[config.mk]
export PLATFORM = asap7
export DESIGN_NAME = router_1xn
export DESIGN_NICKNAME = d
export VERILOG_FILES = /design/src/rtl/router_1xn.sv
export SDC_FILE = /design/constraint.sdc
export NUM_CORES = 1
export LEC_CHECK = 0
export BUFFER_PORTS_ARGS = -buffer_cell BUFx2_ASAP7_75t_R
export CAP_MARGIN = 40
export CORE_MARGIN = 1.5
export CORE_UTILIZATION = 45
export CORNER = BC
export CTS_CLUSTER_DIAMETER = 10
export DETAILED_ROUTE_END_ITERATION = 16
export GPL_ROUTABILITY_DRIVEN = 0
export SLEW_MARGIN = 20
export SYNTH_ARGS = -nofsm -noshare
export SYNTH_HDL_FRONTEND = slang
export SYNTH_SLANG_ARGS = --single-unit
[constraint.sdc]
# times in ps, capacitances in fF
create_clock -name clk -period 860 [get_ports clk]
set_input_delay 258 -clock clk [delete_from_list [all_inputs] [get_ports clk]]
set_output_delay 258 -clock clk [all_outputs]
set_load 2 [all_outputs]
[src/rtl/router_1xn.sv]
// router_1xn: routes framed packets (header, payload, parity) into one of NUM_PORTS
// first-word-fall-through FIFOs. Optional stale-FIFO flush: define ROUTER_SOFT_RESET_EN.
module router_1xn #(
    parameter int DATA_W     = 8,
    parameter int NUM_PORTS  = 3,
    parameter int FIFO_DEPTH = 16
) (
    input  logic                        clk,
    input  logic                        resetn,
    input  logic                        pkt_valid,
    input  logic [DATA_W-1:0]           data_in,
    input  logic [NUM_PORTS-1:0]        read_en,
    output logic                        busy,
    output logic [NUM_PORTS*DATA_W-1:0] data_out,
    output logic [NUM_PORTS-1:0]        vld_out,
    output logic                        parity_err,
    output logic                        dest_err,
    output logic [NUM_PORTS-1:0]        soft_reset
);
    localparam int DEST_W = $clog2(NUM_PORTS);
    localparam int PTR_W  = $clog2(FIFO_DEPTH);
    localparam int CNT_W  = PTR_W + 1;
    localparam logic [DEST_W:0]  PORT_LIMIT = (DEST_W + 1)'(NUM_PORTS);
    localparam logic [CNT_W-1:0] FULL_CNT   = CNT_W'(FIFO_DEPTH);

    typedef enum logic [2:0] {IDLE, LOAD, DROP, PARITY, CHECK} state_t;

    state_t              state_reg;
    logic [DEST_W-1:0]   dest_reg;
    logic                dropped_reg;
    logic [DATA_W-1:0]   parity_calc_reg;
    logic [DATA_W-1:0]   parity_beat_reg;
    logic [NUM_PORTS-1:0] full;
    logic [NUM_PORTS-1:0] flush;
    logic [DEST_W-1:0]   hdr_dest;
    logic                consume;

    assign hdr_dest = data_in[DEST_W-1:0];
    // Full is judged on current occupancy, so a same-cycle pop does not release the stall.
    assign busy     = (state_reg == CHECK) || ((state_reg == LOAD) && full[dest_reg]);
    assign consume  = !busy;

    always_ff @(posedge clk or negedge resetn) begin
        if (!resetn) begin
            state_reg       <= IDLE;
            dest_reg        <= '0;
            dropped_reg     <= 1'b0;
            parity_calc_reg <= '0;
            parity_beat_reg <= '0;
            parity_err      <= 1'b0;
            dest_err        <= 1'b0;
        end else begin
            parity_err <= 1'b0;
            dest_err   <= 1'b0;
            case (state_reg)
                IDLE: begin
                    if (pkt_valid) begin
                        parity_calc_reg <= data_in;
                        dest_reg        <= hdr_dest;
                        if ({1'b0, hdr_dest} < PORT_LIMIT) begin
                            state_reg   <= LOAD;
                            dropped_reg <= 1'b0;
                        end else begin
                            state_reg   <= DROP;
                            dropped_reg <= 1'b1;
                            dest_err    <= 1'b1;
                        end
                    end
                end
                LOAD, DROP: begin
                    if (consume) begin
                        if (pkt_valid) begin
                            parity_calc_reg <= parity_calc_reg ^ data_in;
                        end else begin
                            parity_beat_reg <= data_in;
                            state_reg       <= PARITY;
                        end
                    end
                end
                PARITY: begin
                    state_reg  <= CHECK;
                    parity_err <= !dropped_reg && (parity_beat_reg != parity_calc_reg);
                end
                CHECK:   state_reg <= IDLE;
                default: state_reg <= IDLE;
            endcase
        end
    end

    for (genvar gi = 0; gi < NUM_PORTS; gi++) begin : g_port
        localparam logic [DEST_W-1:0] PORT_ID = DEST_W'(gi);

        logic [DATA_W-1:0] mem [FIFO_DEPTH];
        logic [PTR_W-1:0]  wr_ptr_reg;
        logic [PTR_W-1:0]  rd_ptr_reg;
        logic [CNT_W-1:0]  count_reg;
        logic              push;
        logic              pop;

        assign full[gi]    = (count_reg == FULL_CNT);
        assign vld_out[gi] = (count_reg != '0);
        assign data_out[gi*DATA_W +: DATA_W] = vld_out[gi] ? mem[rd_ptr_reg] : '0;

        // A flush wins over both the incoming beat and any pop in the same cycle.
        assign push = (state_reg == LOAD) && consume && pkt_valid &&
                      (dest_reg == PORT_ID) && !flush[gi];
        assign pop  = read_en[gi] && vld_out[gi] && !flush[gi];

        always_ff @(posedge clk) begin
            if (push) begin
                mem[wr_ptr_reg] <= data_in;
            end
        end

        always_ff @(posedge clk or negedge resetn) begin
            if (!resetn) begin
                wr_ptr_reg <= '0;
                rd_ptr_reg <= '0;
                count_reg  <= '0;
            end else if (flush[gi]) begin
                wr_ptr_reg <= '0;
                rd_ptr_reg <= '0;
                count_reg  <= '0;
            end else begin
                if (push) wr_ptr_reg <= wr_ptr_reg + 1'b1;
                if (pop)  rd_ptr_reg <= rd_ptr_reg + 1'b1;
                if (push && !pop) begin
                    count_reg <= count_reg + 1'b1;
                end else if (!push && pop) begin
                    count_reg <= count_reg - 1'b1;
                end
            end
        end

`ifdef ROUTER_SOFT_RESET_EN
        logic [4:0] stale_cnt_reg;

        always_ff @(posedge clk or negedge resetn) begin
            if (!resetn) begin
                stale_cnt_reg <= '0;
            end else if (!vld_out[gi] || read_en[gi] || flush[gi]) begin
                stale_cnt_reg <= '0;
            end else begin
                stale_cnt_reg <= stale_cnt_reg + 1'b1;
            end
        end

        assign flush[gi] = (stale_cnt_reg == 5'd30);
`else
        assign flush[gi] = 1'b0;
`endif
        assign soft_reset[gi] = flush[gi];
    end
endmodule

==> summary.md, run 1 <==
| Metric | Value |
|---|---|
| Final number of hold-violating endpoints | 0 |
| P_sw | 1.27 mW |
| M3 global-route usage | 0.164 |
| Final period demand of the worst path | 687 ps |
| Gate count of the mapped netlist | 2533 |
| Result of the run | finished clean |
| Number of hold-repair buffers added at the cts stage | 0 |
| Number of global-route vias before repair | 18149 |
| Input/output buffers | 43 |
| Cell area after technology mapping | 326 sq um |
| Internal cell power | 2.44 mW |
| Total Negative Setup Slacks | 0 ps |
| Worst Hold Depth | 1 |
| Type of element launching the critical path | flop |
| Critical path start-end classification | reg2out |
| Overall power | 3.71 mW |
| Max Slew Vio Count | 0 |
| Routed WL per cell | 2.36 um |
| Post-cts repair resize count | 0 |
| Area of the placeable core | 719 sq um |
| Clk pin slew, worst setup/hold paths | 14 ps |
| Chip width | 29.9 um |
| Post-detailed-route count of antenna-violating nets | 0 |
| Maximum root-to-sink buffer count | 3 |
| Final count of negative-setup-slack endpoints | 0 |
| Vias after detailed routing | 20713 |
| Mean number of vias per cell | 7.63 |
| Flop and latch count out of synthesis | 447 |
| Layer with the highest usage | M2 |
| Clock power frac | 0.170 |
| Switching portion of total power | 0.342 |
| Number of detailed-route iterations in the first pass | 4 |
| Combinational fraction of design power | 0.425 |
| Slowest-stage cell, CP | DFFASRHQNx1_ASAP7_75t_R |
| Worst min path class | reg2reg |
| Slew margin rel. | 0.345 |
| # rows | 99 |
| Peak VDD IR | 0.00421 V |
| Reg-to-Reg End | g_port[1].count_reg[3] |
| Worst Tran Pin Value | 210 ps |
| Post-synthesis average cell area | 0.129 sq um |
| Setup bufs post-CTS | 0 |
| Power Dens Cells | 11200 nW/um^2 |
| Worst hold slack | 35.1 ps |
| Wire length after detailed routing | 6410 um |
| Netlist cell types | 38 |
| Endpoint class of the critical path | output pin |
| Reg power frac | 0.405 |
| Overall routing resource usage | 0.0837 |
| Layout area overhead | 1.62% |
| Kind of cell adding the most delay to the critical path | buffers and inverters |
| Number of I/O pins | 47 |
| Portion of the post-synthesis area used by sequential elements | 0.417 |
| Register-to-Register Setup Slack | 466 ps |
| Top_reg_cell synth | DFFHQNx1_ASAP7_75t_R |
| Data required time of the worst path | 602 ps |
| Cts bufs inserted | 27 |
| M4 track demand over resource in global routing | 0.0116 |
| Y dimension of the die | 29.9 um |
| Highest net fanout along the worst path | 35 |
| Max-cap check violation count | 0 |
| First-pass GRT wire length | 9880 um |
| Path depth of the worst reg2reg path | 11 |
| Critical-path cell list | INVx1 > OA211x2 > OR3x1 > AND3x1 > OA21x2 > BUFx2 |
| Setup repair after global routing missed its margin | no |
| Share of the clock period used by the worst path | 0.799 |
| Pin count of the biggest net entering global routing | 98 |
| M2 Resource Use GR | 0.221 |
| Total grt overflow | 0 |
| Initial core utilization | 0.453 |
| HPWL reported at the end of detailed placement | 4100 um |
| Combined buffer and inverter count along the critical path | 2 |
| Post-Place Setup Slack | 257 ps |
| Arrival time reported for the critical path endpoint | 429 ps |
| Detailed router's first-iteration violation count | 474 |
| Synth async-reset ratio | 0.141 |
| Remaining design rule violation count | 0 |
| Fin Clk Skew | 8.17 ps |
| Max FFs per register | 384 |
| Count of inserted antenna diode cells | 0 |
| Clock root cell | BUFx8_ASAP7_75t_R |
| Static power due to leakage | 210 nW |
| Worst stage delay on the critical path | 111 ps |
| Ratio of cells with drive above 1 in the final layout | 0.214 |
| Yosys Warn Count | 1 |
| Worst reg2reg startpoint | dest_reg[0] |
| Final Worst Setup Slack | 173 ps |
| Count of clock tree sinks | 447 |
| Insertion delay of the later-clocked pin in the worst-skew pair | 75 ps |
| Fmax | 1460 MHz |
| Hold worst-path end | g_port[2].mem[1][4] |
| Startpoint of the lowest-slack hold path | g_port[2].mem[1][4] |
| Area enclosed by the die boundary | 895 sq um |
| Count of nets after finishing | 2467 |
| CTS tree | done |
| Number of H-tree levels | 1 |
==> final cells by class <==
cell class	count	area [sq um]
Tap cell	248	7.23
Clock inverter	12	2.43
Timing Repair Buffer	61	7.28
Fill cell	3624	388
Inverter	240	10.5
Tie cell	66	2.89
Clock buffer	37	9.59
Multi-Input combinational cell	1604	155
Sequential cell	447	136
==> placed cells by master (no fill, tap or decap), drive strengths merged <==
cell | synthesis | final
AND2 | 22 | 22
AND3 | 129 | 129
AND4 | 45 | 45
AO21 | 291 | 291
AO32 | 1 | 1
AOI21 | 3 | 3
BUF | 240 | 98
CKINVDC | 0 | 5
DFFASRHQN | 63 | 63
DFFHQN | 384 | 384
FA | 6 | 6
INV | 240 | 247
NAND2 | 339 | 339
NAND3 | 2 | 2
NOR2 | 249 | 249
NOR3 | 1 | 1
OA21 | 130 | 130
OA211 | 192 | 192
OAI21 | 18 | 18
OAI22 | 1 | 1
OR2 | 2 | 2
OR3 | 109 | 109
OR4 | 7 | 7
OR5 | 10 | 10
TIEHI | 1 | 63
TIELO | 1 | 3
XNOR2 | 37 | 37
XOR2 | 10 | 10
==> cells in the mapped netlist (2+ instances only) <==
cell / number / area share
AND2x2_ASAP7_75t_R: 22 / 0.0059
AND3x1_ASAP7_75t_R: 128 / 0.034
AND4x1_ASAP7_75t_R: 32 / 0.010
AND4x2_ASAP7_75t_R: 13 / 0.0047
AO21x1_ASAP7_75t_R: 287 / 0.077
AO21x2_ASAP7_75t_R: 4 / 0.0013
AOI21x1_ASAP7_75t_R: 3 / 0.0011
BUFx12f_ASAP7_75t_R: 6 / 0.0048
BUFx2_ASAP7_75t_R: 139 / 0.031
BUFx3_ASAP7_75t_R: 23 / 0.0062
BUFx4f_ASAP7_75t_R: 6 / 0.0021
BUFx6f_ASAP7_75t_R: 66 / 0.030
DFFASRHQNx1_ASAP7_75t_R: 63 / 0.073
DFFHQNx1_ASAP7_75t_R: 384 / 0.34
FAx1_ASAP7_75t_R: 6 / 0.0038
INVx1_ASAP7_75t_R: 240 / 0.032
NAND2x1_ASAP7_75t_R: 326 / 0.087
NAND2x2_ASAP7_75t_R: 13 / 0.0058
NOR2x1_ASAP7_75t_R: 249 / 0.067
OA211x2_ASAP7_75t_R: 192 / 0.069
OA21x2_ASAP7_75t_R: 130 / 0.041
OAI21x1_ASAP7_75t_R: 18 / 0.0064
OR2x2_ASAP7_75t_R: 2 / 0.00054
OR3x1_ASAP7_75t_R: 108 / 0.029
OR4x1_ASAP7_75t_R: 7 / 0.0022
OR5x1_ASAP7_75t_R: 10 / 0.0036
XNOR2x1_ASAP7_75t_R: 8 / 0.0043
XNOR2x2_ASAP7_75t_R: 29 / 0.014
XOR2x2_ASAP7_75t_R: 10 / 0.0049
==> power by group through the flow <==
stage | sequential (mW) | clock (mW) | combinational (mW)
3_3_place_gp | 1.53 | 0 | 1.53
6_report | 1.50 | 0.631 | 1.58
2_1_floorplan | 1.45 | 0 | 1.46
4_1_cts | 1.51 | 0.639 | 1.57
3_5_place_dp | 1.53 | 0 | 1.56
5_1_grt | 1.52 | 0.662 | 1.65
==> worst reg2reg max path: stages (launching register included) <==
cell and delay (ps):
DFFASRHQNx1_ASAP7_75t_R 70, INVx1_ASAP7_75t_R 23, AND4x2_ASAP7_75t_R 35, NOR3x2_ASAP7_75t_R 56, NAND3x2_ASAP7_75t_R 53, INVx1_ASAP7_75t_R 15
FAx1_ASAP7_75t_R 34, FAx1_ASAP7_75t_R 29, INVx1_ASAP7_75t_R 11, AND4x1_ASAP7_75t_R 21, AO21x1_ASAP7_75t_R 13, XNOR2x2_ASAP7_75t_R 21
==> kinds of logic after synthesis <==
kind of cell,share of synthesized area
adder cells (fa/ha/maj),0.00376
buffers and inverters,0.106
flip-flops,0.417
XOR/XNOR,0.0235
AO/OA/AOI/OAI,0.196
other,0.000268
AND/OR/NAND/NOR,0.254
==> worst max-delay path by stage <==
stage,end,cells past startpoint,from,slack (ps)
after floorplan,g_port[2].count_reg[3],10,pkt_valid,376
after detailed placement,data_out[22],6,g_port[2].rd_ptr_reg[1],257
after global routing,data_out[9],6,g_port[1].rd_ptr_reg[1],150
after CTS,data_out[22],6,g_port[2].rd_ptr_reg[1],175
after global placement,data_out[22],6,g_port[2].rd_ptr_reg[1],256
final,data_out[9],6,g_port[1].rd_ptr_reg[1],173
==> layer usage <==
layer	vias up	routed length [um]
M3	962	3000
M1	8074	-
M6	0	0
M2	11595	2850
M4	82	466
M5	0	88
M7	-	0
==> through the flow <==
step | util | std cells | instance area, sq um
6_report | 0.461 | 2715 | 331
5_1_grt | 0.461 | 2715 | 331
4_1_cts | 0.460 | 2713 | 331
3_5_place_dp | 0.443 | 2664 | 319
3_3_place_gp | 0.439 | 2655 | 316
2_1_floorplan | - | 2597 | 329
Power figures use the tool's default switching activity.
==> run 2: changes to the inputs <==
--- a/config.mk
+++ b/config.mk
@@ -13,6 +13,7 @@
 export CTS_CLUSTER_DIAMETER = 10
 export DETAILED_ROUTE_END_ITERATION = 16
 export GPL_ROUTABILITY_DRIVEN = 0
+export PLACE_DENSITY = 0.65
 export SLEW_MARGIN = 20
 export SYNTH_ARGS = -nofsm -noshare
 export SYNTH_HDL_FRONTEND = slang
==> constraint.sdc (replaced) <==
# times in ps, capacitances in fF
create_clock -name clk -period 560 [get_ports clk]
set_input_delay 168 -clock clk [delete_from_list [all_inputs] [get_ports clk]]
set_output_delay 168 -clock clk [all_outputs]
set_load 2 [all_outputs]
==> run 2 against run 1 <==
Effect of this change: critical endpoint is now data_out[5]; count of clock-buffer cells in the layout down 4; via count up 0.11%; core utilization down 0.077 points; sequential power up 52%.
==> summary.md, run 2 (synthesis gave the netlist of run 1 again) <==
| Metric | Value |
|---|---|
| Critical path start-end classification | reg2out |
| Final number of hold-violating endpoints | 0 (unchanged) |
| Data required time of the worst path | 392 ps (-210 ps) |
| # rows | 99 (unchanged) |
| Static power due to leakage | 209 nW (-0.35%) |
| Routed WL per cell | 2.33 um (-1.3%) |
| Cts bufs inserted | 26 (-3.7%) |
| Setup bufs post-CTS | 0 (unchanged) |
| HPWL reported at the end of detailed placement | 3990 um (-2.7%) |
| Total grt overflow | 0 (unchanged) |
| Type of element launching the critical path | flop |
| Max-cap check violation count | 0 (unchanged) |
| Area of the placeable core | 719 sq um (unchanged) |
| Reg power frac | 0.404 (about the same) |
| Number of detailed-route iterations in the first pass | 4 (unchanged) |
| Detailed router's first-iteration violation count | 470 (-0.84%) |
| Pin count of the biggest net entering global routing | 75 (-23%) |
| Endpoint class of the critical path | output pin |
| Power Dens Cells | 17100 nW/um^2 (+53%) |
| P_sw | 1.95 mW (+54%) |
| Remaining design rule violation count | 0 (unchanged) |
| Instance area after placement | 317 sq um (-0.36%) |
| Internal cell power | 3.70 mW (+51%) |
| Most used cells in the layout excluding fill and tap cells | 384 x DFFHQNx1_ASAP7_75t_R, 326 x NAND2x1_ASAP7_75t_R, 287 x AO21x1_ASAP7_75t_R |
| Count of clock tree sinks | 447 (unchanged) |
| Worst Hold Depth | 1 (unchanged) |
| Post-cts repair resize count | 0 (unchanged) |
| Number of global-route vias before repair | 18007 (-0.78%) |
| CTS tree | done |
| Overall routing resource usage | 0.0818 (-0.00186) |
| Wire length after detailed routing | 6320 um (-1.3%) |
| Final period demand of the worst path | 514 ps |
| Arrival time reported for the critical path endpoint | 346 ps (-83 ps) |
| Chip width | 29.9 um (unchanged) |
| Peak VDD IR | 0.00656 V (+56%) |
| Layout area overhead | 1.45% |
| Post-detailed-route count of antenna-violating nets | 0 (unchanged) |
| Setup repair after global routing missed its margin | no |
| Initial core utilization | 0.453 (unchanged) |
| Max FFs per register | 384 (unchanged) |
| Worst min path class | reg2reg |
| Final count of negative-setup-slack endpoints | 0 (unchanged) |
| Fin Clk Skew | 9.22 ps (+1.05 ps) |
| Count of inserted antenna diode cells | 0 (unchanged) |
| Routed length on M2 | 2640 um (-7.5%) |
| Most common library cell in the layout ignoring fill and taps | DFFHQNx1_ASAP7_75t_R |
| Number of H-tree levels | 1 (unchanged) |
| Highest net fanout along the worst path | 35 (unchanged) |
| Mean number of vias per cell | 7.64 (+0.11%) |
| Insertion delay of the later-clocked pin in the worst-skew pair | 77 ps (about the same) |
| Total Negative Setup Slacks | 0 ps (unchanged) |
| DR WL M3 | 3090 um (+3.0%) |
| Worst Tran Pin Value | 193 ps (-16.3 ps) |
| Area enclosed by the die boundary | 895 sq um (unchanged) |
| Fmax | 1950 MHz |
| Switching portion of total power | 0.346 (+0.00394) |
| Vias after detailed routing | 20736 (+0.11%) |
| Count of nets after finishing | 2467 (unchanged) |
| Fill cell count | 3446 (-4.9%) |
| Share of the clock period used by the worst path | 0.918 |
| Result of the run | finished clean |
| Clock power frac | 0.169 (about the same) |
| Clock root cell | BUFx8_ASAP7_75t_R |
| Combinational fraction of design power | 0.427 (+0.002) |
| Routed M4 length | 503 um (+7.9%) |
| Maximum root-to-sink buffer count | 3 (unchanged) |
| Number of I/O pins | 47 (unchanged) |
| Max Slew Vio Count | 0 (unchanged) |
| First-pass GRT wire length | 9720 um (-1.6%) |
| Input/output buffers | 43 (unchanged) |
| Number of hold-repair buffers added at the cts stage | 0 (unchanged) |
| Path depth of the worst reg2reg path | 11 (unchanged) |
| Y dimension of the die | 29.9 um (unchanged) |
| Slew margin rel. | 0.395 (+0.0508) |
| Final Cell Area | 331 sq um (-0.17%) |
| Ratio of cells with drive above 1 in the final layout | 0.214 (unchanged) |
| Clk pin slew, worst setup/hold paths | 14 ps (about the same) |
-- run 2: metal layers --
layer | up-vias | part of all wire | global-route usage
M2 | 11554 | 0.42 | 0.208
M4 | 95 | 0.080 | 0.0130
M3 | 1013 | 0.49 | 0.166
M5 | 0 | 0.014 | 0.0101
M1 | 8074 | - | -
M7 | - | 0 | 0
M6 | 0 | 0 | 0
-- run 2: path summary, 6_finish.rpt --
path	start	to	slack (ps)
max in group asynchronous	resetn	parity_beat_reg[0]	406
min in group asynchronous	resetn	g_port[0].rd_ptr_reg[2]	85
worst max register to register	dest_reg[1]	g_port[1].count_reg[3]	159
worst min-delay path	g_port[2].mem[1][1]	g_port[2].mem[1][1]	35
worst max-delay path	g_port[0].rd_ptr_reg[1]	data_out[5]	46
worst min register to register	g_port[2].mem[1][1]	g_port[2].mem[1][1]	35
-- run 2: area by class of cell --
| cell class | count | area, sq um | share of cell area |
|---|---|---|---|
| flip-flops and latches | 447 | 136 | 0.411 |
| inverters | 240 | 10.5 | 0.0317 |
| repair buffers | 62 | 6.78 | 0.0205 |
| well taps | 248 | 7.23 | 0.0219 |
| tie cells | 66 | 2.89 | 0.00873 |
| clock buffers | 33 | 9.11 | 0.0276 |
| multi-input cells | 1604 | 155 | 0.470 |
| clock inverters | 15 | 2.86 | 0.00864 |
-- run 2: power by group through the flow --
stage | logic, mW | registers (mW) | clock network [mW]
after floorplan | 2.25 | 2.23 | 0
after detailed placement | 2.40 | 2.33 | 0
final | 2.41 | 2.28 | 0.958
after global placement | 2.37 | 2.32 | 0
after CTS | 2.41 | 2.28 | 0.966
after global routing | 2.52 | 2.31 | 1.00
-- run 2: stage by stage --
step | power, mW | utilization | hold WS [ps] | setup WS [ps] | cells
global route | 5.83 | 0.460 | 35.6 | 32.4 | 2715
floorplan | 4.47 | - | 34.0 | 166 | 2597
CTS | 5.66 | 0.458 | 35.3 | 48.8 | 2711
detailed placement | 4.72 | 0.442 | 35.2 | 130 | 2663
finish | 5.66 | 0.460 | 35.0 | 46.1 | 2715
global placement | 4.69 | 0.440 | 34.9 | 134 | 2659
-- run 2: critical path, stage by stage (launching register included) --
cell	delay, ps
DFFASRHQNx1_ASAP7_75t_R	40
BUFx3_ASAP7_75t_R	33
INVx1_ASAP7_75t_R	66
OA211x2_ASAP7_75t_R	54
OR3x1_ASAP7_75t_R	22
AND3x1_ASAP7_75t_R	15
OA21x2_ASAP7_75t_R	18
BUFx2_ASAP7_75t_R	15
